## src/rtl/mem_ctrl.sv

```systemverilog
// Byte-serial memory controller: turns LSB loads/stores and 4-byte instruction
// fetches into single-byte accesses on the 8-bit RAM/IO bus.
module mem_ctrl #(
  parameter int         ADDR_W    = 32,
  parameter logic [1:0] IO_PREFIX = 2'b11
) (
  input  logic              clk_in,
  input  logic              rst_in,
  input  logic              rdy_in,
  input  logic              rob_clear_up,
  input  logic              lsb_visit_mem,
  input  logic              work_type,
  input  logic [2:0]        word_size,
  input  logic [ADDR_W-1:0] addr,
  input  logic [31:0]       data_in,
  output logic              cache_ready,
  output logic              is_load,
  output logic [31:0]       data_out,
  input  logic              if_req,
  input  logic [ADDR_W-1:0] if_addr,
  output logic              if_ready,
  output logic [31:0]       if_data,
  input  logic              io_buffer_full,
  input  logic [7:0]        mem_din,
  output logic [7:0]        mem_dout,
  output logic [ADDR_W-1:0] mem_a,
  output logic              mem_wr
);
  typedef enum logic [1:0] {IDLE = 2'd0, RD = 2'd1, WR = 2'd2} state_t;

  localparam logic [ADDR_W-1:0] ONE = {{(ADDR_W-1){1'b0}}, 1'b1};

  state_t            state_q, state_d;
  logic [2:0]        cnt_q, cnt_d;
  logic [2:0]        n_q, n_d;
  logic              zext_q, zext_d;
  logic              fetch_q, fetch_d;
  logic [31:0]       wdata_q, wdata_d;
  logic [31:0]       buf_q, buf_d;
  logic [ADDR_W-1:0] mem_a_q, mem_a_d;
  logic [7:0]        mem_dout_q, mem_dout_d;
  logic              mem_wr_q, mem_wr_d;
  logic              cache_ready_q, cache_ready_d;
  logic              is_load_q, is_load_d;
  logic [31:0]       data_out_q, data_out_d;
  logic              if_ready_q, if_ready_d;
  logic [31:0]       if_data_q, if_data_d;

  logic [2:0]  n_req;
  logic [2:0]  last_idx;
  logic        io_blocked;
  logic        can_accept;
  logic [31:0] shifted;
  logic [31:0] ext;

  always_comb begin
    case (word_size[1:0])
      2'd0:    n_req = 3'd1;
      2'd1:    n_req = 3'd2;
      default: n_req = 3'd4;
    endcase
  end

  // A waiting IO store holds the bus for the LSB, so fetches stay blocked too.
  assign io_blocked = !work_type && (addr[17:16] == IO_PREFIX) && io_buffer_full;
  assign can_accept = !cache_ready_q && !if_ready_q && !rob_clear_up;
  assign last_idx   = n_q - 3'd1;
  // Read bytes shift in from the top, so an N-byte value ends up in the top N bytes.
  assign shifted    = {mem_din, buf_q[31:8]};

  always_comb begin
    case (n_q)
      3'd1:    ext = zext_q ? {24'd0, shifted[31:24]} : {{24{shifted[31]}}, shifted[31:24]};
      3'd2:    ext = zext_q ? {16'd0, shifted[31:16]} : {{16{shifted[31]}}, shifted[31:16]};
      default: ext = shifted;
    endcase
  end

  always_comb begin
    state_d       = state_q;
    cnt_d         = cnt_q;
    n_d           = n_q;
    zext_d        = zext_q;
    fetch_d       = fetch_q;
    wdata_d       = wdata_q;
    buf_d         = buf_q;
    mem_a_d       = mem_a_q;
    mem_dout_d    = mem_dout_q;
    mem_wr_d      = 1'b0;
    cache_ready_d = 1'b0;
    is_load_d     = is_load_q;
    data_out_d    = data_out_q;
    if_ready_d    = 1'b0;
    if_data_d     = if_data_q;
    case (state_q)
      IDLE: begin
        if (can_accept) begin
          if (lsb_visit_mem) begin
            if (!io_blocked) begin
              mem_a_d = addr;
              n_d     = n_req;
              zext_d  = word_size[2];
              fetch_d = 1'b0;
              wdata_d = data_in;
              cnt_d   = 3'd0;
              if (work_type) begin
                state_d = RD;
              end else begin
                state_d    = WR;
                mem_wr_d   = 1'b1;
                mem_dout_d = data_in[7:0];
              end
            end
          end else if (if_req) begin
            mem_a_d = if_addr;
            n_d     = 3'd4;
            zext_d  = 1'b0;
            fetch_d = 1'b1;
            cnt_d   = 3'd0;
            state_d = RD;
          end
        end
      end
      RD: begin
        if (rob_clear_up) begin
          state_d = IDLE;
        end else begin
          cnt_d = cnt_q + 3'd1;
          if (cnt_q < last_idx) mem_a_d = mem_a_q + ONE;
          // cnt_q counts cycles since the first address; byte cnt_q-1 arrives now.
          if (cnt_q != 3'd0) buf_d = shifted;
          if (cnt_q == n_q) begin
            state_d = IDLE;
            if (fetch_q) begin
              if_ready_d = 1'b1;
              if_data_d  = shifted;
            end else begin
              cache_ready_d = 1'b1;
              is_load_d     = 1'b1;
              data_out_d    = ext;
            end
          end
        end
      end
      WR: begin
        // A store in flight is already committed, so a flush does not stop it.
        if (cnt_q == last_idx) begin
          state_d       = IDLE;
          cache_ready_d = 1'b1;
          is_load_d     = 1'b0;
        end else begin
          cnt_d      = cnt_q + 3'd1;
          mem_a_d    = mem_a_q + ONE;
          mem_dout_d = wdata_q[15:8];
          wdata_d    = {8'd0, wdata_q[31:8]};
          mem_wr_d   = 1'b1;
        end
      end
      default: state_d = IDLE;
    endcase
  end

  always_ff @(posedge clk_in or posedge rst_in) begin
    if (rst_in) begin
      state_q       <= IDLE;
      cnt_q         <= 3'd0;
      n_q           <= 3'd0;
      zext_q        <= 1'b0;
      fetch_q       <= 1'b0;
      wdata_q       <= 32'd0;
      buf_q         <= 32'd0;
      mem_a_q       <= '0;
      mem_dout_q    <= 8'd0;
      mem_wr_q      <= 1'b0;
      cache_ready_q <= 1'b0;
      is_load_q     <= 1'b0;
      data_out_q    <= 32'd0;
      if_ready_q    <= 1'b0;
      if_data_q     <= 32'd0;
    end else if (rdy_in) begin
      state_q       <= state_d;
      cnt_q         <= cnt_d;
      n_q           <= n_d;
      zext_q        <= zext_d;
      fetch_q       <= fetch_d;
      wdata_q       <= wdata_d;
      buf_q         <= buf_d;
      mem_a_q       <= mem_a_d;
      mem_dout_q    <= mem_dout_d;
      mem_wr_q      <= mem_wr_d;
      cache_ready_q <= cache_ready_d;
      is_load_q     <= is_load_d;
      data_out_q    <= data_out_d;
      if_ready_q    <= if_ready_d;
      if_data_q     <= if_data_d;
    end
  end

  assign cache_ready = cache_ready_q;
  assign is_load     = is_load_q;
  assign data_out    = data_out_q;
  assign if_ready    = if_ready_q;
  assign if_data     = if_data_q;
  assign mem_dout    = mem_dout_q;
  assign mem_a       = mem_a_q;
  // A frozen cycle must never repeat the pending write.
  assign mem_wr      = mem_wr_q & rdy_in;
endmodule

```

## config.mk

```make
export PLATFORM = ihp-sg13g2
export DESIGN_NAME = mem_ctrl
export DESIGN_NICKNAME = d
export VERILOG_FILES = /design/src/rtl/mem_ctrl.sv
export SDC_FILE = /design/constraint.sdc
export NUM_CORES = 1
export LEC_CHECK = 0
export BUFFER_PORTS_ARGS = -buffer_cell sg13g2_buf_1
export CORE_ASPECT_RATIO = 1.75
export CORE_MARGIN = 24
export CORE_UTILIZATION = 56
export CTS_BUF_LIST = sg13g2_buf_2
export DETAILED_ROUTE_END_ITERATION = 7
export HOLD_SLACK_MARGIN = 0.15
export PLACE_DENSITY = 0.84
export SYNTH_ARGS = -nofsm -noshare
export SYNTH_HDL_FRONTEND = slang
export SYNTH_SLANG_ARGS = --single-unit
```

## constraint.sdc

```tcl
create_clock -name clk_in -period 4.6 [get_ports clk_in]
set_clock_uncertainty 0.2 [all_clocks]
set_input_delay 0.69 -clock clk_in [delete_from_list [all_inputs] [get_ports clk_in]]
set_output_delay 0.69 -clock clk_in [all_outputs]
set_load 0.02 [all_outputs]
```

==> results of run 1 <==
layout make-up:
cell class                      instances  area, um^2
Sequential cell                       166        8130
Fill cell                            1173        8120
Multi-Input combinational cell        593        6830
Timing Repair Buffer                  434        4110
Clock buffer                           49         445
Inverter                               41         223
Clock inverter                          6        32.7
layout by cell type (no fill, tap or decap), drive strengths merged, types with 9 or more instances in the layout:
master | Yosys | routed
nand2 | 64 | 64
a22oi | 62 | 62
mux2 | 136 | 136
nand3 | 33 | 33
o21ai | 97 | 97
inv | 41 | 47
nand4 | 17 | 17
nand2b | 23 | 23
dfrbpq | 166 | 166
buf | 77 | 377
dlygate4sd3 | 0 | 106
and2 | 16 | 16
a21oi | 67 | 67
nor2 | 11 | 11
or2 | 9 | 9
nor2b | 9 | 9
registers in the layout (all words and copies together) (netlist names), 2 cells and up:
signal and count:
mem_a 32, cnt_q 3, buf_q 24, state_q 2
n_q 3, data_out 32, wdata_q 24, if_data 32
mem_dout 8
layer usage:
metal   vias to the layer above  share of wire  routed length, um
Metal2                     4145           0.51              21900
Metal3                      490           0.40              17200
Metal5                        -         0.0016                 69
Metal1                     4096              -                  -
Metal4                       12          0.088               3760
critical path, stage by stage (launching register included):
cell      delay [ns]
dfrbpq_1        0.31
buf_1           0.21
xnor2_1         0.12
nand3_1         0.07
nand3_1         0.14
a221oi_1        0.49
and2_1          0.25
buf_1           0.20
buf_1           0.22
a21oi_1         0.12
metrics by stage:
step / power [mW] / setup WS (ns) / hold slack [ns]
after CTS: 5.21 / 2.22 / 0.150
after global placement: 4.40 / 1.83 / 0.0692
after global routing: 5.56 / 2.00 / 0.163
after floorplan: 3.98 / 0.679 / 0.0720
after detailed placement: 4.44 / 1.77 / 0.0744
final: 5.30 / 2.15 / 0.144
timing repair:
| action | in CTS | in global routing |
|---|---|---|
| hold buffers | 105 | 1 |
| setup endpoints to repair | 0 | 0 |
| gates resized for setup | 0 | 0 |
| endpoints found under the hold margin | 105 | 1 |
power groups by stage:
stage | Sequential (mW) | Combinational [mW] | Clock, mW
2_1_floorplan | 2.77 | 1.20 | 0
3_3_place_gp | 2.74 | 1.65 | 0
3_5_place_dp | 2.75 | 1.69 | 0
4_1_cts | 2.70 | 1.94 | 0.574
5_1_grt | 2.74 | 2.16 | 0.657
6_report | 2.72 | 1.99 | 0.593
logic make-up after synthesis:
logic type | Yosys count
AO/OA/AOI/OAI | 239
AND/OR/NAND/NOR | 213
flip-flops | 166
multiplexers | 136
buffers and inverters | 118
XOR/XNOR | 5
worst max path at each step:
| stage | from | endpoint | depth (start not counted) |
|---|---|---|---|
| 2_1_floorplan | rst_in | buf_q[10] | 1 |
| 3_3_place_gp | lsb_visit_mem | mem_a[5] | 11 |
| 3_5_place_dp | lsb_visit_mem | mem_a[5] | 11 |
| 4_1_cts | lsb_visit_mem | mem_a[6] | 11 |
| 5_1_grt | n_q[1] | mem_a[20] | 9 |
| 6_report | n_q[1] | mem_a[20] | 9 |
==> flow_summary.toml, run 1 <==
[clocking]
cts_buffers = 49
cts-root-buf = "buf_2"
clock-sinks = 166
htree_levels = 5
cts.clk_slew.worst_paths_ns = 0.07
clk_latency_ns = 0.44
ctsLongestPathBuffers = 3
cts_tree = "built"
cts_setup_buffers = 0

[pwr]
power_density_nw_per_um2 = 268
clkPwrFrac = 0.112
power.switching_mw = 1.71
power.leakage_nw = 661
p_seq_frac = 0.513
p_comb_frac = 0.376
vdd_drop_max_mv = 4.68
swShare = 0.322
p_int_mw = 3.60

[synthesis]
synth_cell_types = 33
synth_compound_area_frac = 0.147
yosysMostFrequentCell = "dfrbpq_1"
synthTopCellsByCount = "dfrbpq_1 (166), mux2_1 (136), o21ai_1 (97)"
synth_top_area_cell = "dfrbpq_1"
ys_seq_area_frac = 0.512
synth_top_area_frac = 0.512
synthCells = 877
synth_ff_type = "dfrbpq_1"
synth_mux_area_frac = 0.155
synth-xor-area-share = 0.00457
syn-mean-instance-area_um2 = 18.1
syn-cell-area_um2 = 15900
synth_seq_cells = 166
synth_comb_area_leader = "multiplexers"
yosysWarnings = 1
yosys-top-cells-area = "dfrbpq_1 (51%), mux2_1 (16%), o21ai_1 (5.5%)"
syn-num-nets = 992
synthSimpleGateAreaFrac = 0.123

[drt]
via_count = 8743
wire_per_inst_um = 33.3
antenna_left = 0
vias_per_cell = 6.78
firstDrtPassIters = 5
drtIter0Drc = 702
drc = 0
routed_wirelength_um = 42900

[placed_design]
place_congestion = 0.587
placement.cell_area_um2 = 17600
dpl.hpwl_um = 29500
portBuffers = 222
dp.cells = 1128

[timing]
fin_crit_ns = 2.45
tns_ns = 0
fmax_mhz = 408
rsz0062_at_grt = "false"
drv_fanout = 1
tightest_slew_ns = 0.551
fin_crit_sh = 0.533
final_max_slew_viol_count = 0
final-hold-violation-count = 0
max-slew-margin-rel = 0.780
setup_viol_count_final = 0

[final_layout]
syn2layout_area_growth_pct = 24.5
antenna_cells = 0
design_area_um2 = 19800
final_core_utilization = 0.709
finalNonFillerCells = 1289
final_net_count = 1400
drive_gt1_frac = 0.0419

[global_route]
grt_max_degree = 17
grt_use_metal2 = 0.324
overflow = 0
grt.busiest_layer = "Metal2"
antenna_found_initial = 0
grt_use_total = 0.120
grt_use_metal3 = 0.162
grt_pass1_wl_um = 64000
metal4_usage = 0.0126
grt_pass1_vias = 8465

[die]
ioPinCount = 223
nWellTaps = 0
die_h_um = 271
die-area_um2 = 47500
die_x_um = 175
start_util = 0.569
coreArea_um2 = 27900
placementRows = 58

[worst_setup_path]
critPathKind = "reg2reg"
r2r-start = "n_q[1]"
arrival_ns = 2.55
cp_max_fo = 8
required_ns = 4.70
cp-start-kind = "flip-flop"
r2r-end = "mem_a[20]"
crit_path_end_kind = "flip-flop"
reg2reg_slack_ns = 2.15
reg2regPathDepth = 9

[hold_path]
hold_class = "reg2reg"
hold_depth = 1
hold_path.startpoint = "wdata_q[17]"
min_to = "wdata_q[17]"

[run]
max_cap_violations = 0

[outcome]
violations = "fanout limit"
outcome = "finished, violations left"
Power figures use the tool's default switching activity.
==> run 2, diff against run 1 <==
--- a/config.mk
+++ b/config.mk
@@ -8,11 +8,11 @@
 export BUFFER_PORTS_ARGS = -buffer_cell sg13g2_buf_1
 export CORE_ASPECT_RATIO = 1.75
 export CORE_MARGIN = 24
-export CORE_UTILIZATION = 56
+export CORE_UTILIZATION = 51
 export CTS_BUF_LIST = sg13g2_buf_2
 export DETAILED_ROUTE_END_ITERATION = 7
 export HOLD_SLACK_MARGIN = 0.15
-export PLACE_DENSITY = 0.84
+export PLACE_DENSITY = 0.8
 export SYNTH_ARGS = -nofsm -noshare
 export SYNTH_HDL_FRONTEND = slang
 export SYNTH_SLANG_ARGS = --single-unit
==> constraint.sdc (replaced) <==
create_clock -name clk_in -period 2.15 [get_ports clk_in]
set_clock_uncertainty 0.2 [all_clocks]
set_input_delay 0.3225 -clock clk_in [delete_from_list [all_inputs] [get_ports clk_in]]
set_output_delay 0.3225 -clock clk_in [all_outputs]
set_load 0.02 [all_outputs]
==> run 2 against run 1 <==
Net effect: the run still ends with fanout limit unresolved; non-clock buffer count up 154; sequential cell count unchanged; critical path depth unchanged; utilization up 1.3 points; hold slack better by 0.0099 ns; critical endpoint is now mem_a[13]; largest cell class unchanged; largest power group unchanged; highest routed layer unchanged.
==> flow_summary.toml, run 2 (same netlist as run 1, synthesis figures left out) <==
[placed_design]
placement.cell_area_um2 = 17800
portBuffers = 222
dp.cells = 1152
place_congestion = 0.573
dpl.hpwl_um = 30500
pre_cts_ws_ns = 0.153

[pwr]
vdd_drop_max_mv = 8.90
power_density_nw_per_um2 = 541
power.leakage_nw = 744

[worst_setup_path]
path_delay_family = "buffers and inverters"
crit_chain = "dlygate4sd3_1, buf_1, buf_2, buf_1, mux2_1, dlygate4sd3_1, o21ai_1, a21oi_1, dlygate4sd3_1"
critical_path_depth = 9
cp-start-kind = "primary input"
critPathKind = "in2reg"
crit_path_end_kind = "flip-flop"
path_buf_inv = 6
r2r-end = "wdata_q[21]"
cp_max_fo = 8
reg2reg_slack_ns = 0.07
slowest_delay_ns = 0.39
crit_path_start = "lsb_visit_mem"
crit_end = "mem_a[13]"
arrival_ns = 2.26
crit_top_cell = "dlygate4sd3_1"
required_ns = 2.28
r2r-start = "cnt_q[2]"
reg2regPathDepth = 10
cpMaxStageDelayCell = "dlygate4sd3_1"

[final_layout]
layout_commonest_cell = "buf_1"
antenna_cells = 0
design_area_um2 = 22100
finalNonFillerCells = 1443
syn2layout_area_growth_pct = 39.3
layout_common_cells = "buf_1 (331), dlygate4sd3_1 (224), dfrbpq_1 (165)"
drive_gt1_frac = 0.0665
final_net_count = 1554
final_core_utilization = 0.722

[drt]
firstDrtPassIters = 5
routed-wl-metal3_um = 18800
via_count = 9671
antenna_left = 0
metal2_length_um = 25000
routed_wirelength_um = 49100
metal4_length_um = 5240
drc = 0
vias_per_cell = 6.70
drtIter0Drc = 875
wire_per_inst_um = 34.1

[timing]
tightest_slew_ns = 0.493
fin_crit_sh = 0.990
max-slew-margin-rel = 0.803
fmax_mhz = 470
setup_viol_count_final = 0
finalWorstSetupSlack_ns = 0.0224
final-hold-violation-count = 0
drv_fanout = 1
fin_crit_ns = 2.13
final_max_slew_viol_count = 0

[die]
ioPinCount = 223
die_x_um = 181
die-area_um2 = 51100
nWellTaps = 0
start_util = 0.518
placementRows = 61
die_h_um = 281
coreArea_um2 = 30700

[outcome]
outcome = "finished, violations left"
violations = "fanout limit"

[clocking]
ctsLongestPathBuffers = 3
cts-root-buf = "buf_2"
cts.clk_slew.worst_paths_ns = 0.08
clk_latency_ns = 0.46
cts_tree = "built"
clock-sinks = 166
htree_levels = 5
cts_buffers = 49

[global_route]
grt_max_degree = 17
grt_pass1_wl_um = 72900
grt_use_total = 0.126
overflow = 0
grt_pass1_vias = 9501
antenna_found_initial = 0

[run]
max_cap_violations = 0

[hold_path]
hold_class = "reg2reg"
[run 2: cell types whose count changed in the layout (fill, tap and decap cells not counted), moves of 2 or more]
| cell | delta |
|---|---|
| buf_2 | +24 |
| buf_4 | +6 |
| buf_8 | +3 |
| inv_1 | -2 |
| buf_1 | +3 |
| dlygate4sd3_1 | +118 |
[run 2: worst min-delay path by stage]
stage,cells after the start,start,end,slack (ns)
4_1_cts,2,mem_a[15],mem_a[15],0.15
3_5_place_dp,2,data_out[17],data_out[17],0.07
5_1_grt,6,addr[17],state_q[1],0.16
2_1_floorplan,2,mem_wr_q,mem_wr_q,0.07
6_report,1,wdata_q[10],wdata_q[10],0.15
3_3_place_gp,2,data_out[20],data_out[20],0.07
[run 2: routing by layer]
layer / GRT usage / share of wire
Metal2: 0.340 / 0.51
Metal3: 0.166 / 0.38
Metal4: 0.0217 / 0.11
Metal5: 0 / 0.00079
[run 2: final cells by class]
cell class	count	area, um^2
fill	1195	8530
sequential	166	8130
timing repair buffer	588	6440
inverter	41	230
multi-input combinational	593	6850
clock buffer	49	445
clock inverter	6	32.7
[run 2: what timing repair did]
item                                   in CTS  in global routing
setup endpoints to repair                   0                 36
hold buffers                              224                  0
resized for setup                           0                 21
setup buffers                               0                 12
endpoints found under the hold margin     170                  0
[run 2: through the flow]
step | total power [mW] | setup TNS, ns | hold slack (ns)
after floorplan | 8.48 | 0 | 0.0720
after global placement | 9.50 | 0 | 0.0717
after detailed placement | 9.62 | 0 | 0.0748
after CTS | 11.5 | 0 | 0.151
after global routing | 12.5 | -0.0120 | 0.158
final | 12.0 | 0 | 0.154
[run 2: power by group]
part           internal [mW]  switching, mW
clock network          0.460          0.805
registers               5.29          0.582
logic                   2.30           2.53
[run 2: worst reg2reg max path, stage delays in order, from the launching register on]
cell and delay [ns]:
dfrbpq_2 0.23, xnor2_1 0.15, buf_1 0.11, nand4_1 0.14, and4_1 0.17, o21ai_1 0.10, buf_2 0.14, buf_1 0.09
buf_1 0.11, mux2_1 0.18, dlygate4sd3_1 0.38
==> run 3, diff against run 2 <==
==> config.mk (replaced) <==
export PLATFORM = ihp-sg13g2
export DESIGN_NAME = mem_ctrl
export DESIGN_NICKNAME = d
export VERILOG_FILES = /design/src/rtl/mem_ctrl.sv
export SDC_FILE = /design/constraint.sdc
export NUM_CORES = 1
export LEC_CHECK = 0
export CORE_ASPECT_RATIO = 1.75
export CORE_MARGIN = 24
export CORE_UTILIZATION = 57
export CTS_BUF_LIST = sg13g2_buf_2
export DETAILED_ROUTE_END_ITERATION = 7
export DONT_BUFFER_PORTS = 1
export HOLD_SLACK_MARGIN = 0.15
export PLACE_DENSITY = 0.79
export SYNTH_ARGS = -nofsm -noshare
export SYNTH_HDL_FRONTEND = slang
export SYNTH_SLANG_ARGS = --single-unit
==> run 3 against run 2 <==
Net effect: first-iteration DRC count increased by 1.5%; critical endpoint is now state_q[0]; cell count decreased by 21%; setup slack better by 0.010 ns; fmax rose by 0.49%; clock-buffer cell count stayed put; the run still ends with fanout limit unresolved; largest cell class unchanged; non-clock buffer count fell by 299.
==> flow_summary.toml, run 3 (same netlist as run 1, synthesis figures left out) <==
[outcome]
outcome = "finished, violations left"
violations = "fanout limit"

[timing]
tns_ns = 0
fmax_mhz = 472
rsz0062_at_grt = "false"
setup_viol_count_final = 0
fin_crit_ns = 2.12
drv_fanout = 1
final-hold-violation-count = 0
max-slew-margin-rel = 0.839
tightest_slew_ns = 0.404
final_max_slew_viol_count = 0
whs_ns = 0.152
fin_crit_sh = 0.985

[drt]
metal2_length_um = 21800
via_count = 8601
antenna_left = 0
metal4_length_um = 6210
drc = 0
routed_wirelength_um = 45700
vias_per_cell = 7.52
wire_per_inst_um = 40.0
drtIter0Drc = 888
routed-wl-metal3_um = 17500
firstDrtPassIters = 5

[clocking]
cts_buffers = 49
htree_levels = 5
cts_tree = "built"
clk_latency_ns = 0.46
ctsLongestPathBuffers = 3
clock-sinks = 166
cts-root-buf = "buf_2"
cts.clk_slew.worst_paths_ns = 0.07

[pwr]
vdd_drop_max_mv = 9.28
finalPower_mw = 11.5
swShare = 0.335
p_seq_frac = 0.528
power.leakage_nw = 661
power_density_nw_per_um2 = 596
p_comb_frac = 0.365
p_int_mw = 7.61
power.switching_mw = 3.84
clkPwrFrac = 0.107

[worst_setup_path]
cp-start-kind = "primary input"
reg2reg_slack_ns = 0.07
r2r-end = "state_q[0]"
arrival_ns = 2.23
cp_max_fo = 4
required_ns = 2.26
crit_path_end_kind = "flip-flop"
r2r-start = "cache_ready"
reg2regPathDepth = 7
critPathKind = "in2reg"

[final_layout]
antenna_cells = 0
design_area_um2 = 19200
layout_commonest_cell = "dfrbpq_1"
drive_gt1_frac = 0.0638
final_core_utilization = 0.709
layout_common_cells = "dfrbpq_1 (166), dlygate4sd3_1 (153), mux2_1 (136)"
final_net_count = 1255
syn2layout_area_growth_pct = 21.0
num-fill-cells = 1060

[die]
nWellTaps = 0
coreArea_um2 = 27100
die-area_um2 = 46800
ioPinCount = 223
start_util = 0.586
placementRows = 57
die_x_um = 174
die_h_um = 269

[global_route]
grt_pass1_vias = 8108
overflow = 0
grt_max_degree = 53
grt_use_total = 0.123
antenna_found_initial = 0
grt_pass1_wl_um = 64600

[hold_path]
min_to = "wdata_q[11]"
hold_class = "reg2reg"
hold_depth = 1
hold_path.startpoint = "wdata_q[11]"

[placed_design]
placement.cell_area_um2 = 16200
dpl.hpwl_um = 28900
portBuffers = 0
place_congestion = 0.571

[run]
max_cap_violations = 0
==> run 3: cell types whose count changed in the layout (fill, tap and decap cells not counted), sizes merged <==
| cell | change |
|---|---|
| buf | -228 |
| dlygate4sd3 | -71 |
==> run 3: how the worst max path moves through the flow <==
stage | from | end | slack (ns) | cells past startpoint
floorplan | mem_a[1] | mem_a[31] | 0.50 | 9
global placement | n_q[2] | mem_a[6] | 0.27 | 9
detailed placement | n_q[2] | mem_a[13] | 0.25 | 9
CTS | n_q[2] | wdata_q[27] | 0.008 | 8
global route | cache_ready | state_q[0] | 0.001 | 7
finish | rob_clear_up | state_q[0] | 0.03 | 8
==> run 3: area by class of cell <==
class | instances | area [um^2] | area share
flip-flops and latches | 166 | 8130 | 0.423
multi-input cells | 593 | 6840 | 0.356
repair buffers | 289 | 3550 | 0.184
clock buffers | 49 | 445 | 0.0231
inverters | 41 | 229 | 0.0119
clock inverters | 6 | 32.7 | 0.00170
==> run 3: metal layers <==
metal,part of all wire,vias up,GRT usage
Metal1,-,3795,-
Metal2,0.48,3968,0.321
Metal5,0.0045,-,0
Metal4,0.14,59,0.0282
Metal3,0.38,779,0.166
==> run 3: power groups by stage <==
stage | clock (mW) | combinational (mW) | sequential [mW]
after floorplan | 0 | 2.58 | 5.90
after global placement | 0 | 3.27 | 6.11
after detailed placement | 0 | 3.35 | 6.12
after CTS | 1.20 | 3.78 | 6.03
after global routing | 1.35 | 4.42 | 6.12
final | 1.23 | 4.18 | 6.05
==> run 3: what timing repair did <==
| item | CTS | global route |
|---|---|---|
| setup endpoints to repair | 0 | 5 |
| hold buffers | 150 | 3 |
| endpoints found under the hold margin | 151 | 3 |
| setup buffers | 0 | 4 |
| gates resized for setup | 0 | 2 |
==> run 3: worst max-delay path: stages <==
cell and delay [ns]:
dlygate4sd3_1 0.42, nor3_1 0.20, and3_1 0.18, a22oi_1 0.09, nor4_1 0.16, dlygate4sd3_1 0.42
a21o_1 0.07, dlygate4sd3_1 0.36
==> run 3: stage by stage <==
| stage | setup slack [ns] | std cells |
|---|---|---|
| 2_1_floorplan | 0.505 | 877 |
| 3_3_place_gp | 0.271 | 932 |
| 3_5_place_dp | 0.254 | 932 |
| 4_1_cts | 0.00813 | 1137 |
| 5_1_grt | 0.00120 | 1144 |
| 6_report | 0.0327 | 1144 |
